--- config.mk ---
export PLATFORM = asap7
export DESIGN_NAME = mem_access_unit_flat
export DESIGN_NICKNAME = d
export VERILOG_FILES = /design/src/rtl/mem_access_unit_if.sv /design/src/rtl/mem_access_unit.sv /design/src/flat_wrapper.sv
export SDC_FILE = /design/constraint.sdc
export NUM_CORES = 1
export LEC_CHECK = 0
export CORE_AREA = 1.5 1.5 11 20.5
export CORNER = TC
export CTS_BUF_LIST = BUFx8_ASAP7_75t_R
export CTS_CLUSTER_DIAMETER = 5
export CTS_CLUSTER_SIZE = 25
export DETAILED_ROUTE_END_ITERATION = 7
export DIE_AREA = 0 0 12.5 22
export DONT_BUFFER_PORTS = 1
export GPL_TIMING_DRIVEN = 0
export MAX_ROUTING_LAYER = M5
export PLACE_DENSITY = 0.77
export SLEW_MARGIN = 40
export SYNTH_ARGS = -nofsm -noshare
export SYNTH_HDL_FRONTEND = slang
export SYNTH_SLANG_ARGS = --single-unit
--- constraint.sdc ---
# times in ps, capacitances in fF
create_clock -name clk -period 310 [get_ports clk]
set_input_delay 15.5 -clock clk [delete_from_list [all_inputs] [get_ports clk]]
set_output_delay 15.5 -clock clk [all_outputs]
set_load 2 [all_outputs]
--- src/rtl/mem_access_unit_if.sv ---
// Request/response bus between the datapath and the memory access unit.
// The datapath is the master; the access unit is the slave.
interface mem_access_unit_if;
    logic        req;
    logic        ready;
    logic        wr;
    logic [2:0]  funct3;
    logic [31:0] addr;
    logic [31:0] wdata;
    logic [31:0] rdata;
    logic        done;
    logic        err;

    modport master (output req, wr, funct3, addr, wdata,
                    input  ready, rdata, done, err);
    modport slave  (input  req, wr, funct3, addr, wdata,
                    output ready, rdata, done, err);
endinterface

--- src/rtl/mem_access_unit.sv ---
// Load/store controller for a word-indexed single-port memory: sub-word load
// extraction, read-modify-write sub-word stores, rejection of bad accesses.
module mem_access_unit #(
    parameter int MEM_WORDS = 128
) (
    input  logic                clk,
    input  logic                reset,
    mem_access_unit_if.slave    bus,
    output logic [31:0]         mem_a,
    output logic [31:0]         mem_wd,
    output logic                mem_we,
    input  logic [31:0]         mem_rd
);
    typedef enum logic [1:0] {IDLE, READ, WRITE, RESP} state_t;

    state_t      state_q;
    logic        ready_q, done_q, err_q, wr_q;
    logic [2:0]  f3_q;
    logic [31:0] addr_q, wdata_q, buf_q, rdata_q;

    logic        f3_ok, misal, oor, acc_err;
    logic [3:0]  be;
    logic [31:0] wsh, wd_d, rdata_d;
    logic [7:0]  ld_b;
    logic [15:0] ld_h;

    // Classification of the request presented on the bus this cycle.
    always_comb begin
        f3_ok = bus.wr ? (bus.funct3 inside {3'b000, 3'b001, 3'b010})
                       : (bus.funct3 inside {3'b000, 3'b001, 3'b010, 3'b100, 3'b101});
        misal = ((bus.funct3[1:0] == 2'b01) && bus.addr[0]) ||
                ((bus.funct3[1:0] == 2'b10) && (bus.addr[1:0] != 2'b00));
        oor   = {2'b00, bus.addr[31:2]} >= 32'(MEM_WORDS);
        acc_err = !f3_ok || misal || oor;
    end

    // Load extraction straight from the memory read port during READ.
    always_comb begin
        ld_b = mem_rd[{addr_q[1:0], 3'b000} +: 8];
        ld_h = addr_q[1] ? mem_rd[31:16] : mem_rd[15:0];
        case (f3_q)
            3'b000:  rdata_d = {{24{ld_b[7]}}, ld_b};
            3'b001:  rdata_d = {{16{ld_h[15]}}, ld_h};
            3'b100:  rdata_d = {24'h0, ld_b};
            3'b101:  rdata_d = {16'h0, ld_h};
            default: rdata_d = mem_rd;
        endcase
    end

    // Store merge: replicate the store data across lanes, then pick per lane.
    always_comb begin
        case (f3_q[1:0])
            2'b00: begin
                be  = 4'b0001 << addr_q[1:0];
                wsh = {4{wdata_q[7:0]}};
            end
            2'b01: begin
                be  = addr_q[1] ? 4'b1100 : 4'b0011;
                wsh = {2{wdata_q[15:0]}};
            end
            default: begin
                be  = 4'b1111;
                wsh = wdata_q;
            end
        endcase
    end

    for (genvar k = 0; k < 4; k++) begin : g_lane
        assign wd_d[8*k +: 8] = be[k] ? wsh[8*k +: 8] : buf_q[8*k +: 8];
    end

    always_ff @(posedge clk) begin
        if (reset) begin
            state_q <= IDLE;
            ready_q <= 1'b1;
            done_q  <= 1'b0;
            err_q   <= 1'b0;
            wr_q    <= 1'b0;
            f3_q    <= 3'b000;
            addr_q  <= '0;
            wdata_q <= '0;
            buf_q   <= '0;
            rdata_q <= '0;
        end else begin
            case (state_q)
                IDLE: if (bus.req) begin
                    wr_q    <= bus.wr;
                    f3_q    <= bus.funct3;
                    addr_q  <= bus.addr;
                    wdata_q <= bus.wdata;
                    ready_q <= 1'b0;
                    if (acc_err) begin
                        state_q <= RESP;
                        done_q  <= 1'b1;
                        err_q   <= 1'b1;
                    end else if (bus.wr && bus.funct3 == 3'b010) begin
                        state_q <= WRITE;
                    end else begin
                        state_q <= READ;
                    end
                end
                READ: begin
                    buf_q <= mem_rd;
                    if (wr_q) begin
                        state_q <= WRITE;
                    end else begin
                        state_q <= RESP;
                        rdata_q <= rdata_d;
                        done_q  <= 1'b1;
                    end
                end
                WRITE: begin
                    state_q <= RESP;
                    done_q  <= 1'b1;
                end
                RESP: begin
                    state_q <= IDLE;
                    done_q  <= 1'b0;
                    err_q   <= 1'b0;
                    ready_q <= 1'b1;
                end
                default: state_q <= IDLE;
            endcase
        end
    end

    assign bus.ready = ready_q;
    assign bus.done  = done_q;
    assign bus.err   = err_q;
    assign bus.rdata = rdata_q;

    // Gating with reset keeps an aborted store from landing in memory.
    assign mem_we = (state_q == WRITE) && !reset;
    assign mem_wd = (state_q == WRITE) ? wd_d : '0;
    assign mem_a  = {2'b00, addr_q[31:2]};
endmodule

--- src/flat_wrapper.sv ---
// flat-port wrapper written by rule: the top's interface ports become plain ports
module mem_access_unit_flat 
#(
    parameter int MEM_WORDS = 128
)
  (clk, reset, mem_a, mem_wd, mem_we, mem_rd, bus_req, bus_wr, bus_funct3, bus_addr, bus_wdata, bus_ready, bus_rdata, bus_done, bus_err);
  mem_access_unit_if bus_i ();
  input  logic clk;
  input  logic reset;
  output logic [31:0] mem_a;
  output logic [31:0] mem_wd;
  output logic mem_we;
  input  logic [31:0] mem_rd;
  input wire logic [$bits(bus_i.req)-1:0] bus_req;
  input wire logic [$bits(bus_i.wr)-1:0] bus_wr;
  input wire logic [$bits(bus_i.funct3)-1:0] bus_funct3;
  input wire logic [$bits(bus_i.addr)-1:0] bus_addr;
  input wire logic [$bits(bus_i.wdata)-1:0] bus_wdata;
  output wire logic [$bits(bus_i.ready)-1:0] bus_ready;
  output wire logic [$bits(bus_i.rdata)-1:0] bus_rdata;
  output wire logic [$bits(bus_i.done)-1:0] bus_done;
  output wire logic [$bits(bus_i.err)-1:0] bus_err;
  assign bus_i.req = bus_req;
  assign bus_i.wr = bus_wr;
  assign bus_i.funct3 = bus_funct3;
  assign bus_i.addr = bus_addr;
  assign bus_i.wdata = bus_wdata;
  assign bus_ready = bus_i.ready;
  assign bus_rdata = bus_i.rdata;
  assign bus_done = bus_i.done;
  assign bus_err = bus_i.err;
  mem_access_unit #(.MEM_WORDS(MEM_WORDS)) u_core (.clk(clk), .reset(reset), .bus(bus_i), .mem_a(mem_a), .mem_wd(mem_wd), .mem_we(mem_we), .mem_rd(mem_rd));
endmodule
==> run summary, run 1 <==
========================================================================================================
Die width                                                                                        12.5 um
Fin nets                                                                                            1274
Maximum number of pins on one net before global-route repair                                          17
Final-layout setup total negative slack                                                         -63.0 ps
Final Hold Viols                                                                                       0
Average wire per cell in the routed design                                                       2.62 um
Synthesis-stage register bit count                                                                   137
Largest clock skew in the final design                                                           4.03 ps
CP arrival                                                                                        300 ps
First-pass GRT wire length                                                                       4800 um
Root buf cell                                                                                      BUFx8
Sum of routed wire segments on M2                                                                 920 um
Remaining global-route overflow                                                                        0
Final weighted congestion in routability-driven placement                                          0.691
Via density                                                                                         7.22
Cell types with the largest area share after synthesis                                      DFFHQNx1 38%, OA211x2 17%, NAND2x1 8.3%
H-tree level count                                                                                     4
Post-CTS clock slew at the launch and capture registers of the worst setup and hold paths          17 ps
Vias                                                                                                9540
CP Class                                                                                    flop to output pin
Synth Instances                                                                                      844
Number of unique standard cell types used by synthesis                                                29
Post-layout min period                                                                            316 ps
Highest net fanout along the worst path                                                               15
Die Y                                                                                              22 um
Number of non-filler instances in the completed layout                                              1322
Normalized max-slew margin                                                                         71.0%
Standard-cell row count                                                                               69
Area share of the largest cell type after synthesis                                                38.5%
Critical Path Source Type                                                                           flop
Final setup fails                                                                                     17
Max Clock Freq                                                                                  3.16 GHz
Total Routing Usage GR                                                                             18.7%
Most frequently used flop master after synthesis                                                DFFHQNx1
CP Data Required Time                                                                             295 ps
ANT cells                                                                                              0
Crit. End Element                                                                             output pin
Fin. max-slew vios                                                                                     0
Unrepaired setup endpoints after global routing                                                      yes
Mean area per synthesized cell                                                                 0.123 um2
Inserted Clock Buffers                                                                                17
First-pass DRT Iterations                                                                              4
Longest Clk Path Bufs                                                                                  2
Period Utilization, post-route                                                                      102%
Detailed Route WL                                                                                3460 um
HPWL after detailed placement                                                                    2450 um
ANT nets after route                                                                                   0
Sequential-to-total area share from yosys stat                                                     38.5%
Source-to-sink clock delay at the later pin of the worst-skew pair                                 63 ps
Die area                                                                                         275 um2
Power per standard cell area                                                                11800 nW/um2
Run status                                                                                  finished with violations
Number of primary I/O pins                                                                           203
Layout cell share with drive strength beyond 1                                                     59.5%
Post-route setup slack                                                                          -5.98 ps
M4 wire length                                                                                    412 um
CTS sink count                                                                                       137
P_leak                                                                                          0.125 uW
Starting density of the core                                                                       59.0%
Slew of the pin with the lowest slew margin                                                      92.6 ps
Worst-case vdd ir drop                                                                           4.08 mV
M3 wire len                                                                                      1850 um
Worst hold path type                                                                        input port to flop
Cell type with the highest aggregate area in the netlist                                        DFFHQNx1
Max layer used                                                                                        M5
I/O Buffers                                                                                            0
Area overhead of the layout relative to synthesis                                                  31.1%
Post-placement cell count                                                                            983
Number of warnings reported in the yosys synthesis log                                                 1
Drt drc                                                                                                0
Standard cell core area                                                                          176 um2
Async set-reset flop share out of synthesis                                                           0%
Clock tree from TritonCTS                                                                          built
Maximum capacitance violations                                                                         0
Number of DRC markers in iteration 0                                                                 176
Number of global-route vias before repair                                                           8849
Violations in the final reports                                                             setup timing
Post-synthesis instance area                                                                     104 um2
========================================================================================================
worst max-delay path, stage by stage (launching register included):
cell,delay (ps)
DFFHQNx1,52
BUFx3,25
INVx2,24
AO21x2,39
BUFx6f,25
OA211x2,37
OA21x2,30
what timing repair did:
item | in CTS | in global routing
hold endpoints to repair | 127 | 75
setup buffers | 17 | 5
pin swaps | 19 | 4
setup endpoints to repair | 32 | 40
hold buffers | 207 | 80
cloned | 1 | 1
gates resized for setup | 30 | 12
logic make-up (layout without fill, tap and decap cells):
family          Yosys count  in the layout  share of synthesized area [%]
other cells               1              2                         0.0421
buf+inv                 210            549                           12.1
compound gates          258            258                           29.1
simple gates            238            238                           20.3
flops                   137            137                           38.5
power by group:
part | switching, uW | total [uW] | internal [uW]
logic | 249 | 521 | 272
clock network | 212 | 444 | 232
registers | 36.6 | 645 | 608
total | 498 | 1610 | 1110
per-layer routing:
| metal | global-route usage (%) | up-vias |
|---|---|---|
| M1 | - | 3509 |
| M2 | 23.6 | 4968 |
| M3 | 32.3 | 850 |
| M4 | 5.16 | 213 |
| M5 | 8.55 | 0 |
| M6 | - | 0 |
| M7 | - | - |
through the flow:
stage | area [um2] | power (uW) | setup slack (ps) | hold slack (ps) | utilization, %
4_1_cts | 130 | 1570 | -3.19 | -32.9 | 73.8
3_5_place_dp | 108 | 1060 | 18.1 | 23.5 | 61.3
2_1_floorplan | 104 | 1010 | 44.9 | 21.6 | -
5_1_grt | 136 | 1640 | -12.6 | 0.0416 | 77.4
3_3_place_gp | 108 | 1050 | 21.1 | 23.2 | 61.3
6_report | 136 | 1610 | -5.98 | 1.38 | 77.4
final cells by class:
type / instances / area [um2]
plain buffers: 96 / 7.98
fillers: 844 / 39.8
clock inverters: 12 / 0.904
repair buffers: 309 / 23.3
inverters: 112 / 5.00
clock buffers: 20 / 3.50
tie cells: 2 / 0.0875
well taps: 138 / 4.02
multi-input cells: 496 / 51.5
flip-flops and latches: 137 / 40.0
Yosys cell counts, types with 12 or more instances:
library cell and count:
AO21x1 34, OA211x2 152, OA21x2 31, DFFHQNx1 137
OR2x2 57, NOR2x1 26, AND3x1 12, NAND2x1 99
AOI221x1 16, BUFx2 88, INVx1 109, OR3x1 19
AND2x2 13
registers in the layout, indices dropped and copies added (netlist names):
signal and count:
u_core.wdata_q 32, u_core.state_q 2, u_core.bus.ready 1, u_core.addr_q 32, u_core.f3_q 3, u_core.bus.done 1
u_core.bus.rdata 32, u_core.bus.err 1, u_core.wr_q 1, u_core.buf_q 32
cell usage in the layout (no fill, tap or decap):
master	count
BUFx2	363
DFFHQNx2	1
INVx5	2
AO21x1	32
TIELOx1	2
OA211x2	152
AO22x1	2
BUFx8	20
INVx2	5
AND3x2	4
AND4x1	2
AO32x1	7
OR3x1	19
NAND2x2	2
INVx1	109
BUFx6f	12
AO21x2	4
OR5x1	2
INVx3	4
BUFx3	21
INVx4	4
AND2x4	1
BUFx12f	1
OA21x2	31
AO221x1	6
OR2x2	57
BUFx4f	8
NAND2x1	97
OAI21x1	4
AOI221x1	16
NOR2x1	26
AND2x2	13
DFFHQNx1	136
OR4x1	7
AOI21x1	4
AND3x1	8
path summary, 6_finish.rpt:
kind         depth (start not counted)                     startpoint                           endpoint  slack [ps]
min                                  3                      mem_rd[8]       u_core.buf_q[8]$_SDFFE_PP0P_           1
min reg2reg                          1  u_core.bus.ready$_SDFFE_PP1P_      u_core.bus.ready$_SDFFE_PP1P_          53
max reg2reg                         10  u_core.addr_q[1]$_SDFFE_PP0P_  u_core.bus.rdata[19]$_SDFFE_PP0P_           8
max                                  6  u_core.addr_q[1]$_SDFFE_PP0P_                         mem_wd[23]          -6
No activity file was read; power rests on OpenSTA's default activity.
==> run 2, diff against run 1 <==
--- a/config.mk
+++ b/config.mk
@@ -5,17 +5,19 @@
 export SDC_FILE = /design/constraint.sdc
 export NUM_CORES = 1
 export LEC_CHECK = 0
-export CORE_AREA = 1.5 1.5 11 20.5
+export CELL_PAD_IN_SITES_DETAIL_PLACEMENT = 0
+export CELL_PAD_IN_SITES_GLOBAL_PLACEMENT = 1
+export CORE_AREA = 1.5 1.5 11.8 22.2
 export CORNER = TC
 export CTS_BUF_LIST = BUFx8_ASAP7_75t_R
 export CTS_CLUSTER_DIAMETER = 5
 export CTS_CLUSTER_SIZE = 25
 export DETAILED_ROUTE_END_ITERATION = 7
-export DIE_AREA = 0 0 12.5 22
+export DIE_AREA = 0 0 13.3 23.7
 export DONT_BUFFER_PORTS = 1
 export GPL_TIMING_DRIVEN = 0
 export MAX_ROUTING_LAYER = M5
-export PLACE_DENSITY = 0.77
+export PLACE_DENSITY_LB_ADDON = 0.1
 export SLEW_MARGIN = 40
 export SYNTH_ARGS = -nofsm -noshare
 export SYNTH_HDL_FRONTEND = slang
==> run 2 against run 1 <==
The run still ends with setup timing unresolved. Register-to-register slack worse by 3 ps. Cell area up 1.4%. Sequential power about the same. Die area up 15%. Hold slack better by 0.71 ps. Sequential cell count unchanged. Non-clock buffer count up 20. Total power down 0.75%.
==> run summary, run 2 (synthesized netlist as in run 1, its figures left out) <==
========================================================================================================
Run status                                                                                  finished with violations   unchanged
Violations in the final reports                                                             setup timing   unchanged
HPWL after detailed placement                                                                    2400 um   was 2450 um
Footprint of the multi-input gates                                                              51.5 um2   about the same
Post-layout min period                                                                            318 ps   was 316 ps
I/O Buffers                                                                                            0   unchanged
Tightest hold margin                                                                             2.09 ps   was 1.38 ps
Crit path buf inv count                                                                                2   was 3
H-tree level count                                                                                     4   unchanged
Filler Cell Count                                                                                   1171   was 844
Area overhead of the layout relative to synthesis                                                  33.0%   was 31.1%
Vias                                                                                                9412   was 9540
Fin. max-slew vios                                                                                     0   unchanged
Storage cell area                                                                               40.0 um2   about the same
Number of primary I/O pins                                                                           203   unchanged
Die area                                                                                         315 um2   was 275 um2
Period Utilization, post-route                                                                      103%   was 102%
Standard cell core area                                                                          211 um2   was 176 um2
Clock tree from TritonCTS                                                                          built   unchanged
Via density                                                                                         6.94   was 7.22
Detailed Route WL                                                                                3360 um   was 3460 um
Length in cells of the worst reg-to-reg path                                                          10   unchanged
Final setup fails                                                                                     14   was 17
Ordered list of cells on the worst path                                                     INVx2, AO21x2, AO21x2, BUFx6f, OA211x2, OA21x2   was BUFx3, INVx2, AO21x2, BUFx6f, OA211x2, OA21x2
First-pass GRT wire length                                                                       4690 um   was 4800 um
CTS sink count                                                                                       137   unchanged
Max incr delay on CP                                                                               69 ps   was 52 ps
ANT nets after route                                                                                   0   unchanged
Instance area after placement                                                                    108 um2   about the same
Worst hold path type                                                                        input port to flop   unchanged
CP Class                                                                                    flop to output pin   unchanged
Final weighted congestion in routability-driven placement                                          0.618   was 0.691
Final Hold Viols                                                                                       0   unchanged
Maximum number of pins on one net before global-route repair                                          17   unchanged
Setup slack at placement                                                                         12.6 ps   was 18.1 ps
CP Data Required Time                                                                             295 ps   about the same
Normalized max-slew margin                                                                         76.3%   was 71.0%
Average wire per cell in the routed design                                                       2.48 um   was 2.62 um
Number of global-route vias before repair                                                           8320   was 8849
Crit. End Element                                                                             output pin   unchanged
Most used cell along the critical path                                                            AO21x2
Design area                                                                                      138 um2   was 136 um2
Layout cell share with drive strength beyond 1                                                     59.9%   was 59.5%
Max Clock Freq                                                                                  3.15 GHz   was 3.16 GHz
Final-layout setup total negative slack                                                         -37.8 ps   was -63.0 ps
Min-Delay Path Depth                                                                                   3   unchanged
First-pass DRT Iterations                                                                              6   was 4
Total Routing Usage GR                                                                             15.8%   was 18.7%
Unrepaired setup endpoints after global routing                                                      yes   unchanged
Maximum capacitance violations                                                                         0   unchanged
Slowest cell on the critical path                                                               DFFHQNx2   was DFFHQNx1
Slew of the pin with the lowest slew margin                                                      75.8 ps   was 92.6 ps
Critical Path Source Type                                                                           flop   unchanged
Starting density of the core                                                                       49.3%   was 59.0%
Cell depth of the worst setup path                                                                     6   unchanged
Most common library cell in the layout ignoring fill and taps                                      BUFx2   unchanged
Die width                                                                                        13.3 um   was 12.5 um
Fin nets                                                                                            1295   was 1274
Die Y                                                                                            23.7 um   was 22 um
Most frequent cells in the layout                                                           386 x BUFx2, 152 x OA211x2, 135 x DFFHQNx1, 110 x INVx1, 98 x NAND2x1   was 363 x BUFx2, 152 x OA211x2, 136 x DFFHQNx1, 109 x INVx1, 97 x NAND2x1
Source-to-sink clock delay at the later pin of the worst-skew pair                                 65 ps   was 63 ps
Number of DRC markers in iteration 0                                                                 224   was 176
Drt drc                                                                                                0   unchanged
Highest net fanout along the worst path                                                                7   was 15
Remaining global-route overflow                                                                        0   unchanged
Power per standard cell area                                                                11600 nW/um2   was 11800 nW/um2
CP arrival                                                                                        302 ps   was 300 ps
Worst-case vdd ir drop                                                                           6.15 mV   was 4.08 mV
Longest Clk Path Bufs                                                                                  2   unchanged
ANT cells                                                                                              0   unchanged
Post-CTS clock slew at the launch and capture registers of the worst setup and hold paths          18 ps   was 17 ps
P_leak                                                                                          0.127 uW   was 0.125 uW
Largest clock skew in the final design                                                           4.77 ps   was 4.03 ps
Inserted Clock Buffers                                                                                17   unchanged
Cell type group with the largest total delay on the critical path                           compound AO/OA/AOI/OAI gates   unchanged
Worst reg2reg setup slack                                                                           5 ps   was 8 ps
Standard-cell row count                                                                               76   was 69
Post-route setup slack                                                                          -7.76 ps   was -5.98 ps
Root buf cell                                                                                      BUFx8   unchanged
========================================================================================================
[run 2: changes by cell type in the layout (fill, tap and decap cells not counted), moves of 2 or more]
| cell | delta |
|---|---|
| INVx2 | -2 |
| INVx3 | +3 |
| BUFx2 | +23 |
| BUFx6f | +4 |
| AND3x2 | -3 |
| BUFx4f | -5 |
| BUFx3 | -2 |
| AND3x1 | +3 |
| INVx4 | -2 |
[run 2: worst paths after layout]
check / from / to
max: u_core.f3_q[1]$_SDFFE_PP0P_ / mem_wd[14]
min: bus_wdata[25] / u_core.wdata_q[25]$_SDFFE_PP0P_
max reg2reg: u_core.addr_q[1]$_SDFFE_PP0P_ / u_core.bus.rdata[29]$_SDFFE_PP0P_
min reg2reg: u_core.bus.ready$_SDFFE_PP1P_ / u_core.bus.ready$_SDFFE_PP1P_
[run 2: metrics by stage]
step,instances,util [%],total power [uW]
finish,1357,65.6,1600
global route,1357,65.6,1640
CTS,1259,62.1,1570
detailed placement,997,51.5,1060
global placement,997,51.5,1060
floorplan,845,-,1010
[run 2: per-layer routing]
layer | global-route usage [%] | up-vias | wire length [um]
M6 | - | 0 | 0
M3 | 26.3 | 653 | 1730
M7 | - | - | 0
M1 | - | 3552 | -
M4 | 4.20 | 137 | 333
M2 | 23.7 | 5070 | 1110
M5 | 4.49 | 0 | 185
[run 2: power by group]
group          internal [uW]  total [uW]  leakage, uW  switching [uW]
Combinational            277         520       0.0906             243
Clock                    223         433      0.00556             211
Sequential               608         645       0.0309            36.3
[run 2: timing repair]
item	CTS	global route
gates cloned	2	0
gates resized for setup	32	5
hold buffers	211	95
setup buffers	19	3
endpoints found under the hold margin	127	88
setup endpoints to repair	32	35
pin swaps	15	8
[run 2: layout make-up]
cell class | instances | area share, %
clock inverters | 13 | 0.697
clock buffers | 19 | 2.41
repair buffers | 329 | 18.0
multi-input cells | 497 | 37.3
plain buffers | 96 | 5.74
tie cells | 2 | 0.0633
flip-flops and latches | 137 | 28.9
inverters | 112 | 3.64
well taps | 152 | 3.21
[run 2: worst reg2reg max path, stage delays in order, from the launching register on]
cell      delay, ps
DFFHQNx1         56
BUFx3            26
BUFx3            24
NAND2x1          14
OA211x2          40
AO21x1           23
OA21x2           26
BUFx6f           23
BUFx12f          23
AOI221x1         17
BUFx2            22
